[src/rtl/bf_job_ctrl_if.sv]
// Job bus between the system side (master) and bf_job_ctrl (slave).
// Handshake: a transfer happens on a rising clk edge where valid & ready are
// both high. The sender holds valid and its payload stable until that edge.
// Ready never depends combinationally on valid.
interface bf_job_ctrl_if;
  logic        in_valid;
  logic        in_ready;
  logic        in_mode;
  logic [63:0] in_key;
  logic [63:0] in_data;
  logic        out_valid;
  logic        out_ready;
  logic [63:0] out_data;
  logic        out_mode;
  logic        out_err;

  modport master (
    output in_valid, in_mode, in_key, in_data, out_ready,
    input  in_ready, out_valid, out_data, out_mode, out_err
  );

  modport slave (
    input  in_valid, in_mode, in_key, in_data, out_ready,
    output in_ready, out_valid, out_data, out_mode, out_err
  );
endinterface

[src/rtl/bf_job_ctrl.sv]
// Job sequencer in front of the blowfish core, with a saturating watchdog on every core pass.
// Optional encrypt round-trip verification is enabled by defining BF_ROUNDTRIP_CHECK_EN.
module bf_job_ctrl #(
  parameter int unsigned TIMEOUT_CYCLES = 1024
) (
  input  logic         clk,
  input  logic         rst,
  bf_job_ctrl_if.slave job,
  output logic         core_start,
  output logic         core_enc,
  output logic         core_dec,
  output logic [63:0]  core_key,
  output logic [63:0]  core_text,
  input  logic [63:0]  core_encryptedtext,
  input  logic [63:0]  core_decryptedtext,
  input  logic         core_encrypt_done,
  input  logic         core_decrypt_done,
  output logic [2:0]   dbg_state
);

  localparam logic [15:0] TIMEOUT_LIM = TIMEOUT_CYCLES[15:0];

  typedef enum logic [2:0] {
    IDLE    = 3'd0,
    LAUNCH  = 3'd1,
    WAIT    = 3'd2,
    VLAUNCH = 3'd3,
    VWAIT   = 3'd4,
    HOLD    = 3'd5
  } state_e;

  state_e      state_q, state_d;
  logic [15:0] wd_q, wd_d, wd_inc;
  logic [63:0] key_q, key_d;
  logic [63:0] text_q, text_d;
  logic [63:0] out_data_q, out_data_d;
  logic        mode_q, mode_d;
  logic        out_err_q, out_err_d;
  logic        in_ready_q, in_ready_d;
  logic        out_valid_q, out_valid_d;
  logic        enc_q, enc_d;
  logic        dec_q, dec_d;
  logic        done_sel, flags_low, wd_expired;
`ifdef BF_ROUNDTRIP_CHECK_EN
  logic [63:0] ptxt_q, ptxt_d;
`endif

  assign wd_inc     = (wd_q == 16'hffff) ? wd_q : wd_q + 16'd1;
  assign wd_expired = (wd_inc >= TIMEOUT_LIM);
  assign done_sel   = mode_q ? core_decrypt_done : core_encrypt_done;
  // Launch only once the core has dropped any done left over from an earlier pass.
  assign flags_low  = ~core_encrypt_done & ~core_decrypt_done;

  always_comb begin
    state_d    = state_q;
    wd_d       = wd_q;
    key_d      = key_q;
    text_d     = text_q;
    mode_d     = mode_q;
    out_data_d = out_data_q;
    out_err_d  = out_err_q;
    core_start = 1'b0;
`ifdef BF_ROUNDTRIP_CHECK_EN
    ptxt_d     = ptxt_q;
`endif
    case (state_q)
      IDLE: begin
        if (job.in_valid && in_ready_q) begin
          key_d   = job.in_key;
          text_d  = job.in_data;
          mode_d  = job.in_mode;
`ifdef BF_ROUNDTRIP_CHECK_EN
          ptxt_d  = job.in_data;
`endif
          state_d = LAUNCH;
        end
      end
      LAUNCH, VLAUNCH: begin
        if (flags_low) begin
          core_start = 1'b1;
          wd_d       = 16'd0;
          state_d    = (state_q == LAUNCH) ? WAIT : VWAIT;
        end
      end
      WAIT: begin
        wd_d = wd_inc;
        if (done_sel) begin
          out_err_d = 1'b0;
          if (mode_q) begin
            out_data_d = core_decryptedtext;
            state_d    = HOLD;
          end else begin
            out_data_d = core_encryptedtext;
`ifdef BF_ROUNDTRIP_CHECK_EN
            text_d     = core_encryptedtext;
            state_d    = VLAUNCH;
`else
            state_d    = HOLD;
`endif
          end
        end else if (wd_expired) begin
          out_data_d = 64'd0;
          out_err_d  = 1'b1;
          state_d    = HOLD;
        end
      end
`ifdef BF_ROUNDTRIP_CHECK_EN
      VWAIT: begin
        wd_d = wd_inc;
        if (core_decrypt_done) begin
          out_err_d = (core_decryptedtext != ptxt_q);
          state_d   = HOLD;
        end else if (wd_expired) begin
          out_err_d = 1'b1;
          state_d   = HOLD;
        end
      end
`endif
      HOLD: begin
        if (job.out_ready) state_d = IDLE;
      end
      default: state_d = IDLE;
    endcase

    in_ready_d  = (state_d == IDLE);
    out_valid_d = (state_d == HOLD);
    enc_d       = ~mode_d & ((state_d == LAUNCH) | (state_d == WAIT));
    dec_d       = (mode_d & ((state_d == LAUNCH) | (state_d == WAIT)))
                | (state_d == VLAUNCH) | (state_d == VWAIT);
  end

  always_ff @(posedge clk) begin
    if (rst) begin
      state_q     <= IDLE;
      wd_q        <= 16'd0;
      key_q       <= 64'd0;
      text_q      <= 64'd0;
      mode_q      <= 1'b0;
      out_data_q  <= 64'd0;
      out_err_q   <= 1'b0;
      in_ready_q  <= 1'b0;
      out_valid_q <= 1'b0;
      enc_q       <= 1'b0;
      dec_q       <= 1'b0;
`ifdef BF_ROUNDTRIP_CHECK_EN
      ptxt_q      <= 64'd0;
`endif
    end else begin
      state_q     <= state_d;
      wd_q        <= wd_d;
      key_q       <= key_d;
      text_q      <= text_d;
      mode_q      <= mode_d;
      out_data_q  <= out_data_d;
      out_err_q   <= out_err_d;
      in_ready_q  <= in_ready_d;
      out_valid_q <= out_valid_d;
      enc_q       <= enc_d;
      dec_q       <= dec_d;
`ifdef BF_ROUNDTRIP_CHECK_EN
      ptxt_q      <= ptxt_d;
`endif
    end
  end

  assign job.in_ready  = in_ready_q;
  assign job.out_valid = out_valid_q;
  assign job.out_data  = out_data_q;
  assign job.out_mode  = mode_q;
  assign job.out_err   = out_err_q;
  assign core_enc      = enc_q;
  assign core_dec      = dec_q;
  assign core_key      = key_q;
  assign core_text     = text_q;
  assign dbg_state     = state_q;

endmodule

[src/flat_wrapper.sv]
// flat-port wrapper written by rule: the top's interface ports become plain ports
module bf_job_ctrl_flat 
#(
  parameter int unsigned TIMEOUT_CYCLES = 1024
)
  (clk, rst, core_start, core_enc, core_dec, core_key, core_text, core_encryptedtext, core_decryptedtext, core_encrypt_done, core_decrypt_done, dbg_state, job_in_valid, job_in_mode, job_in_key, job_in_data, job_out_ready, job_in_ready, job_out_valid, job_out_data, job_out_mode, job_out_err);
  bf_job_ctrl_if job_i ();
  input  logic clk;
  input  logic rst;
  output logic core_start;
  output logic core_enc;
  output logic core_dec;
  output logic [63:0] core_key;
  output logic [63:0] core_text;
  input  logic [63:0] core_encryptedtext;
  input  logic [63:0] core_decryptedtext;
  input  logic core_encrypt_done;
  input  logic core_decrypt_done;
  output logic [2:0] dbg_state;
  input wire logic [$bits(job_i.in_valid)-1:0] job_in_valid;
  input wire logic [$bits(job_i.in_mode)-1:0] job_in_mode;
  input wire logic [$bits(job_i.in_key)-1:0] job_in_key;
  input wire logic [$bits(job_i.in_data)-1:0] job_in_data;
  input wire logic [$bits(job_i.out_ready)-1:0] job_out_ready;
  output wire logic [$bits(job_i.in_ready)-1:0] job_in_ready;
  output wire logic [$bits(job_i.out_valid)-1:0] job_out_valid;
  output wire logic [$bits(job_i.out_data)-1:0] job_out_data;
  output wire logic [$bits(job_i.out_mode)-1:0] job_out_mode;
  output wire logic [$bits(job_i.out_err)-1:0] job_out_err;
  assign job_i.in_valid = job_in_valid;
  assign job_i.in_mode = job_in_mode;
  assign job_i.in_key = job_in_key;
  assign job_i.in_data = job_in_data;
  assign job_i.out_ready = job_out_ready;
  assign job_in_ready = job_i.in_ready;
  assign job_out_valid = job_i.out_valid;
  assign job_out_data = job_i.out_data;
  assign job_out_mode = job_i.out_mode;
  assign job_out_err = job_i.out_err;
  bf_job_ctrl #(.TIMEOUT_CYCLES(TIMEOUT_CYCLES)) u_core (.clk(clk), .rst(rst), .job(job_i), .core_start(core_start), .core_enc(core_enc), .core_dec(core_dec), .core_key(core_key), .core_text(core_text), .core_encryptedtext(core_encryptedtext), .core_decryptedtext(core_decryptedtext), .core_encrypt_done(core_encrypt_done), .core_decrypt_done(core_decrypt_done), .dbg_state(dbg_state));
endmodule
[config.mk]
export PLATFORM = ihp-sg13g2
export DESIGN_NAME = bf_job_ctrl_flat
export DESIGN_NICKNAME = d
export VERILOG_FILES = /design/src/rtl/bf_job_ctrl_if.sv /design/src/rtl/bf_job_ctrl.sv /design/src/flat_wrapper.sv
export SDC_FILE = /design/constraint.sdc
export NUM_CORES = 1
export LEC_CHECK = 0
export ABC_AREA = 1
export BUFFER_PORTS_ARGS = -buffer_cell sg13g2_buf_4
export CAP_MARGIN = 10
export CORE_MARGIN = 30
export CORE_UTILIZATION = 54
export DETAILED_ROUTE_END_ITERATION = 16
export PLACE_DENSITY = 0.84
export SLEW_MARGIN = 20
export SYNTH_ARGS = -nofsm -noshare
export SYNTH_HDL_FRONTEND = slang
export SYNTH_SLANG_ARGS = --single-unit
[constraint.sdc]
create_clock -name clk -period 4.4 [get_ports clk]
set_clock_uncertainty 0.15 [all_clocks]
set_input_delay 0.22 -clock clk [delete_from_list [all_inputs] [get_ports clk]]
set_output_delay 0.22 -clock clk [all_outputs]
set_load 0.1 [all_outputs]
==> metrics.md, run 1 <==
| Metric | Value |
|---|---|
| Synth cell types | `23` |
| Hold Crit Depth | `3` |
| I/O Buffers | `464` |
| Vias after detailed routing | `13,336` |
| Max Slew Vio Count | `0` |
| Drt total wl | `81,900 um` |
| Highest clock rate | `0.330 GHz` |
| Maximum VDD drop | `3500 uV` |
| Fill cell count | `946` |
| Pwr/cell area | `186 nW/um^2` |
| Hold-fix buffer count after cts | `113` |
| First drt pass iteration count | `5` |
| Synth Register Bits | `217` |
| Post-DR vias/cell | `6.35` |
| Die ar. | `61,200 um^2` |
| CP Max Fanout | `8` |
| Rows | `49` |
| Initial Util | `0.548` |
| Mux cell area share after synthesis | `0` |
| Post-DP HPWL | `52,000 um` |
| Root buffer cell | `buf_8` |
| Slew @ Worst Pin | `556 ps` |
| RR Startpoint | `u_core.wd_q[1]$_SDFFE_PP0P_` |
| Max-fanout violation count | `0` |
| IO Pins | `465` |
| Final Power | `5.71 mW` |
| WHS Endpoint | `u_core.core_key[61]$_SDFFE_PP0P_` |
| Crit path kind | `flop to flop` |
| Dpl cells | `1,947` |
| Simple-gate area share of the yosys netlist | `0.139` |
| Clock Sink Count | `217` |
| H-tree levels | `2` |
| Total length of routed Metal4 wires | `10,600 um` |
| Post-synthesis instance area | `19,000 um^2` |
| Worst Setup End Kind | `flop` |
| Share of cells above drive strength 1 | `0.240` |
| Vias in the first global route | `12,202` |
| WP data required | `4410 ps` |
| Outcome | `finished with violations` |
| Nets | `2,362` |
| Fin crit period | `3030 ps` |
| Iteration-0 DRC count of the detailed router | `1,654` |
| Reg2reg setup slack | `1370 ps` |
| Fin cells | `2,099` |
| Die Y-Extent | `247 um` |
| Synth top area cells | `dfrbpq_1, a21oi_1, nand2_1` |
| Core region area | `34,600 um^2` |
| Largest net degree at the start of global routing | `9` |
| YS warnings | `1` |
| Metal2 Wirelength | `39,000 um` |
| Post-Synthesis Cells | `1,232` |
| Final Hold Vio Count | `1` |
| Placer Congestion | `0.631` |
| Post-synthesis compound-gate area fraction | `0.203` |
| Tcrit/Tclk final | `0.689` |
| GRT Total Usage | `0.158` |
| Synthesis-to-finish area growth | `61.9%` |
| Number of routed nets with antenna violations | `0` |
| Slew HR | `0.778` |
| Hold slack | `-2.39 ps` |
| Main combinational cell family by area after synthesis | `compound AO/OA/AOI/OAI gates` |
| Initial antenna violation count | `0` |
| Max-cap violations | `0` |
| DRC Markers | `0` |
| Gr ovfl total | `0` |
| RSZ-0062 raised after global routing | `no` |
| WP data arrival | `3040 ps` |
| Post-synthesis sequential area ratio | `0.561` |
| Hold Path Class | `input port to flop` |
| CTS tree | `done` |
| Post-CTS Setup Repair Bufs | `0` |
| Wire length per cell | `39.0 um` |
| Leakage power | `587 nW` |
| Post-CTS sizing | `0` |
| XOR/XNOR Fraction of Synth Area | `0.00689` |
| Failing checks | `hold timing` |
| Setup-failing EPs final | `0` |
| ANT cells | `0` |
| Worst R2R End | `u_core.job.out_data[53]$_SDFFE_PP0P_` |
| CTS Buf Count | `33` |
| Avg Synthesized Cell Area | `15.4 um^2` |
| Setup TNS | `0 ps` |
| First-pass GRT wire length | `106,000 um` |
| Die Span X | `247 um` |
| CP Launch Type | `flop` |
| DR WL Metal3 | `32,000 um` |
| Worst-skew pair later-pin latency | `320 ps` |
| Share of the synthesized area in the top cell type | `0.561` |
| Tapcells | `0` |
| Reg2Reg Depth | `13` |
| Leading area contributor after synthesis | `dfrbpq_1` |
| Clock Tree Buf Depth | `3` |
| Worst Hold Launch | `job_in_key[61]` |
| Clock transition at the registers of the reported paths | `30 ps` |
## worst max path at each step
stage / from / endpoint / cells past startpoint
6_report: u_core.wd_q[1]$_SDFFE_PP0P_ / u_core.job.out_data[53]$_SDFFE_PP0P_ / 13
4_1_cts: u_core.wd_q[0]$_SDFFE_PP0P_ / u_core.job.out_data[17]$_SDFFE_PP0P_ / 14
2_1_floorplan: u_core.wd_q[0]$_SDFFE_PP0P_ / u_core.job.out_data[33]$_SDFFE_PP0P_ / 15
5_1_grt: u_core.wd_q[1]$_SDFFE_PP0P_ / u_core.job.out_data[17]$_SDFFE_PP0P_ / 14
3_5_place_dp: u_core.wd_q[0]$_SDFFE_PP0P_ / u_core.job.out_data[24]$_SDFFE_PP0P_ / 13
3_3_place_gp: u_core.wd_q[0]$_SDFFE_PP0P_ / u_core.job.out_data[7]$_SDFFE_PP0P_ / 13
## per-stage QoR
step / worst slack [ps] / area [um^2] / hold slack, ps / utilization
after floorplan: 2340 / 20500 / 133 / -
after global placement: 1740 / 27300 / 128 / 0.791
after detailed placement: 1590 / 27300 / 131 / 0.791
after CTS: 1550 / 30600 / 1.43 / 0.886
after global routing: 1110 / 30700 / -17.1 / 0.888
final: 1370 / 30700 / -2.39 / 0.888
## flip-flops by register name, summed over array words and instances, names as in the netlist
| register | flops |
|---|---|
| u_core.core_key | 64 |
| u_core.wd_q | 16 |
| u_core.job.in_ready | 1 |
| u_core.job.out_mode | 1 |
| u_core.job.out_data | 64 |
| u_core.core_dec | 1 |
| u_core.core_text | 64 |
| u_core.dbg_state | 3 |
| u_core.job.out_valid | 1 |
| u_core.core_enc | 1 |
| u_core.job.out_err | 1 |
## cells in the mapped netlist
master	instances
xnor2_1	6
dfrbpq_1	217
tiehi	1
nor3_2	3
nand2_1	221
inv_1	147
xor2_1	3
buf_4	1
nor2_1	15
buf_2	6
a21oi_1	276
nand3_1	72
o21ai_1	144
nor4_1	1
nand2b_1	3
a21o_1	3
buf_8	9
nand4_1	4
nor2b_1	4
nand2_2	3
buf_1	87
nor3_1	4
nand3b_1	2
## critical path, cell delays in order, from the launching register on
cell	delay [ps]
dfrbpq_1	250
nand2_2	110
nor3_2	160
nand4_1	240
nor3_2	180
nand4_1	240
nor3_2	190
nand3_1	280
nand3_1	260
nand2_2	170
buf_1	200
buf_1	210
nand2_1	80
a21oi_1	140
## where the power goes
part	switching [mW]	internal, mW
Clock	0.641	1.04
Sequential	0.0594	2.82
Combinational	0.787	0.363
Total	1.49	4.23
## cells in the final DEF (no fill, tap or decap), types with 4 or more instances in the layout
cell type,n
nand2_1,221
buf_16,29
xnor2_1,6
tiehi,217
nor3_1,4
buf_1,138
inv_1,148
buf_4,464
nand3_1,72
a21oi_1,276
buf_8,5
nor2b_1,4
nor2_1,15
dfrbpq_1,217
nand4_1,4
o21ai_1,144
dlygate4sd3_1,117
## logic make-up (layout without fill, tap and decap cells)
group                  Yosys count  count (layout)
XOR/XNOR                         9               9
AO/OA/AOI/OAI                  423             423
other                            1             217
AND/OR/NAND/NOR                332             332
buffers and inverters          250             901
flip-flops                     217             217
## metal layers
metal	global-route usage	vias up	part of all wire
Metal5	0	-	0.0033
Metal3	0.222	1099	0.39
Metal2	0.408	6475	0.48
Metal1	-	5737	-
Metal4	0.0242	25	0.13
## cell type report
class                   instances  area (um^2)  share of cell area
flip-flops and latches        217        10600               0.346
repair buffers                719         9650               0.314
multi-input cells             764         6610               0.215
tie cells                     217         1570              0.0513
clock buffers                  34         1430              0.0467
inverters                     147          800              0.0261
clock inverters                 1         5.44            0.000177
Power figures use the tool's default switching activity.
==> inputs of run 2 (changes only) <==
--- a/config.mk
+++ b/config.mk
@@ -9,9 +9,9 @@
 export BUFFER_PORTS_ARGS = -buffer_cell sg13g2_buf_4
 export CAP_MARGIN = 10
 export CORE_MARGIN = 30
-export CORE_UTILIZATION = 54
+export CORE_UTILIZATION = 45
 export DETAILED_ROUTE_END_ITERATION = 16
-export PLACE_DENSITY = 0.84
+export PLACE_DENSITY = 0.74
 export SLEW_MARGIN = 20
 export SYNTH_ARGS = -nofsm -noshare
 export SYNTH_HDL_FRONTEND = slang
==> constraint.sdc (replaced) <==
create_clock -name clk -period 2.45 [get_ports clk]
set_clock_uncertainty 0.15 [all_clocks]
set_input_delay 0.1225 -clock clk [delete_from_list [all_inputs] [get_ports clk]]
set_output_delay 0.1225 -clock clk [all_outputs]
set_load 0.1 [all_outputs]
==> metrics.md, run 2 (same netlist as run 1, synthesis figures left out) <==
| Metric | Value |
|---|---|
| Outcome | `finished clean (was finished with violations)` |
| WP data arrival | `2340 ps (was 3040 ps)` |
| Total length of routed Metal4 wires | `5000 um (was 10,600 um)` |
| Final Power | `10.3 mW (was 5.71 mW)` |
| CTS tree | `done (unchanged)` |
| Highest clock rate | `0.431 GHz (was 0.330 GHz)` |
| DRC Markers | `0 (unchanged)` |
| GRT Total Usage | `0.129 (was 0.158)` |
| NetSw | `2.51 mW (was 1.49 mW)` |
| Max-fanout violation count | `0 (unchanged)` |
| Die ar. | `70,400 um^2 (was 61,200 um^2)` |
| Fill cell count | `1,566 (was 946)` |
| Hold Crit Depth | `5 (was 3)` |
| DR WL Metal3 | `28,900 um (was 32,000 um)` |
| Commonest non-fill, non-tap cells in the layout | `buf_4, a21oi_1, dlygate4sd3_1, nand2_1 (was buf_4, a21oi_1, nand2_1, dfrbpq_1, tiehi)` |
| Rows | `54 (was 49)` |
| Root buffer cell | `buf_8 (unchanged)` |
| Max-cap violations | `0 (unchanged)` |
| Initial Util | `0.453 (was 0.548)` |
| Dpl cells | `1,966 (was 1,947)` |
| Largest net degree at the start of global routing | `9 (unchanged)` |
| Tapcells | `0 (unchanged)` |
| Fin cells | `2,250 (was 2,099)` |
| Commonest non-fill, non-tap cell in the layout | `buf_4 (unchanged)` |
| WP data required | `2470 ps (was 4410 ps)` |
| Metal2 Wirelength | `37,500 um (was 39,000 um)` |
| Reg2Reg Depth | `13 (unchanged)` |
| Critical path launch point | `u_core.wd_q[0]$_SDFFE_PP0P_ (was u_core.wd_q[1]$_SDFFE_PP0P_)` |
| Vias after detailed routing | `12,642 (was 13,336)` |
| Maximum VDD drop | `15,500 uV (was 3500 uV)` |
| Vias in the first global route | `12,482 (was 12,202)` |
| RR Startpoint | `u_core.wd_q[0]$_SDFFE_PP0P_ (was u_core.wd_q[1]$_SDFFE_PP0P_)` |
| Crit path kind | `flop to flop (unchanged)` |
| Setup WS post-layout | `129 ps (was 1370 ps)` |
| Hold Path Class | `input port to flop (unchanged)` |
| Number of routed nets with antenna violations | `0 (unchanged)` |
| Metal2 global-route usage | `0.337 (was 0.408)` |
| Metal3 GRT Util | `0.184 (was 0.222)` |
| CP Launch Type | `flop (unchanged)` |
| Die Y-Extent | `265 um (was 247 um)` |
| Synthesis-to-finish area growth | `74.1% (was 61.9%)` |
| Core region area | `41,800 um^2 (was 34,600 um^2)` |
| Worst Setup End Kind | `flop (unchanged)` |
| Placer Congestion | `0.631 (about the same)` |
| Comb pwr share | `0.213 (was 0.201)` |
| Worst R2R End | `u_core.job.out_data[1]$_SDFFE_PP0P_ (was u_core.job.out_data[53]$_SDFFE_PP0P_)` |
| Worst-skew pair later-pin latency | `300 ps (was 320 ps)` |
| Switching Share | `0.244 (was 0.260)` |
| Setup-failing EPs final | `0 (unchanged)` |
| Nets | `2,513 (was 2,362)` |
| Initial antenna violation count | `0 (unchanged)` |
| Share of cells above drive strength 1 | `0.230 (was 0.240)` |
| Clock Sink Count | `217 (unchanged)` |
| Sequential share of power | `0.503 (was 0.505)` |
| Worst Hold Launch | `core_decryptedtext[22] (was job_in_key[61])` |
| Gr ovfl total | `0 (unchanged)` |
| Fin crit period | `2320 ps (was 3030 ps)` |
| CTS Buf Count | `33 (unchanged)` |
| WHS Endpoint | `u_core.job.out_data[22]$_SDFFE_PP0P_ (was u_core.core_key[61]$_SDFFE_PP0P_)` |
| Wire length per cell | `31.8 um (was 39.0 um)` |
| Leakage power | `901 nW (was 587 nW)` |
| I/O Buffers | `464 (unchanged)` |
| Setup TNS | `0 ps (unchanged)` |
| Slew @ Worst Pin | `431 ps (was 556 ps)` |
| Final Hold Vio Count | `0 (was 1)` |
| Tcrit/Tclk final | `0.947 (was 0.689)` |
| Pwr/cell area | `311 nW/um^2 (was 186 nW/um^2)` |
| IO Pins | `465 (unchanged)` |
| Max Slew Vio Count | `0 (unchanged)` |
| First drt pass iteration count | `5 (unchanged)` |
| CP Max Fanout | `8 (unchanged)` |
| Clock transition at the registers of the reported paths | `30 ps (about the same)` |
| Iteration-0 DRC count of the detailed router | `1,066 (was 1,654)` |
| First-pass GRT wire length | `101,000 um (was 106,000 um)` |
| Slew HR | `0.828 (was 0.778)` |
| Drt total wl | `71,400 um (was 81,900 um)` |
| Clock power frac | `0.284 (was 0.294)` |
| H-tree levels | `2 (unchanged)` |
| Post-DR vias/cell | `5.62 (was 6.35)` |
| Internal power | `7.77 mW (was 4.23 mW)` |
| Clock Tree Buf Depth | `3 (unchanged)` |
| ANT cells | `0 (unchanged)` |
| Metal4 usage | `0.0149 (was 0.0242)` |
| Busiest grt layer | `Metal2 (unchanged)` |
| Reg2reg setup slack | `130 ps (was 1370 ps)` |
| Dpl ws | `24.2 ps (was 1590 ps)` |
| Die Span X | `265 um (was 247 um)` |
| Post-DP HPWL | `51,700 um (was 52,000 um)` |
[run 2: cell type report]
type                       instances  area [um^2]  share of cell area
clock buffer                      34         1430              0.0434
tie                              217         1570              0.0477
multi-input combinational        764         6610               0.200
sequential                       217        10600               0.322
clock inverter                     1         5.44            0.000165
timing repair buffer             870        12000               0.362
inverter                         147          800              0.0242
[run 2: worst max-delay path, cell delays in order, from the launching register on]
cell      delay, ps
dfrbpq_1        220
nand2_2          90
nor3_2          140
nand4_1         250
nor3_2          190
nand4_1         200
nor3_2          110
nand3_1         120
nand3_1         100
buf_2           120
buf_1           130
buf_2           160
nand3_1         120
a21oi_1         100
[run 2: per-layer routing]
| metal | up-vias | part of all wire |
|---|---|---|
| Metal5 | - | 0.00098 |
| Metal4 | 17 | 0.070 |
| Metal3 | 584 | 0.40 |
| Metal2 | 5998 | 0.52 |
| Metal1 | 6043 | - |
[run 2: power groups by stage]
stage	combinational [mW]	sequential [mW]	clock [mW]
floorplan	0.424	5.88	0
global placement	1.78	5.18	0
detailed placement	1.80	5.19	0
CTS	2.12	5.15	2.91
global route	2.29	5.17	3.05
finish	2.19	5.16	2.92
[run 2: worst max-delay path by stage]
stage	cells past startpoint	slack (ps)	end
6_report	13	130	u_core.job.out_data[1]$_SDFFE_PP0P_
5_1_grt	13	-40	u_core.job.out_data[5]$_SDFFE_PP0P_
4_1_cts	13	20	u_core.job.out_data[11]$_SDFFE_PP0P_
3_5_place_dp	13	20	u_core.job.out_data[11]$_SDFFE_PP0P_
3_3_place_gp	13	180	u_core.job.out_data[5]$_SDFFE_PP0P_
2_1_floorplan	15	390	u_core.job.out_data[33]$_SDFFE_PP0P_
[run 2: repair_timing]
action                                  4_1_cts  5_1_grt
endpoints found under the setup margin        0       48
endpoints found under the hold margin       196        0
hold buffers                                245        0
gates resized for setup                       0        7
setup buffers                                 0        4
[run 2: per-stage QoR]
stage,hold WS [ps],util,cell area [um^2]
4_1_cts,1.08,0.788,33000
2_1_floorplan,113,-,20500
3_5_place_dp,131,0.658,27500
6_report,14.1,0.789,33000
3_3_place_gp,128,0.658,27500
5_1_grt,9.81,0.789,33000
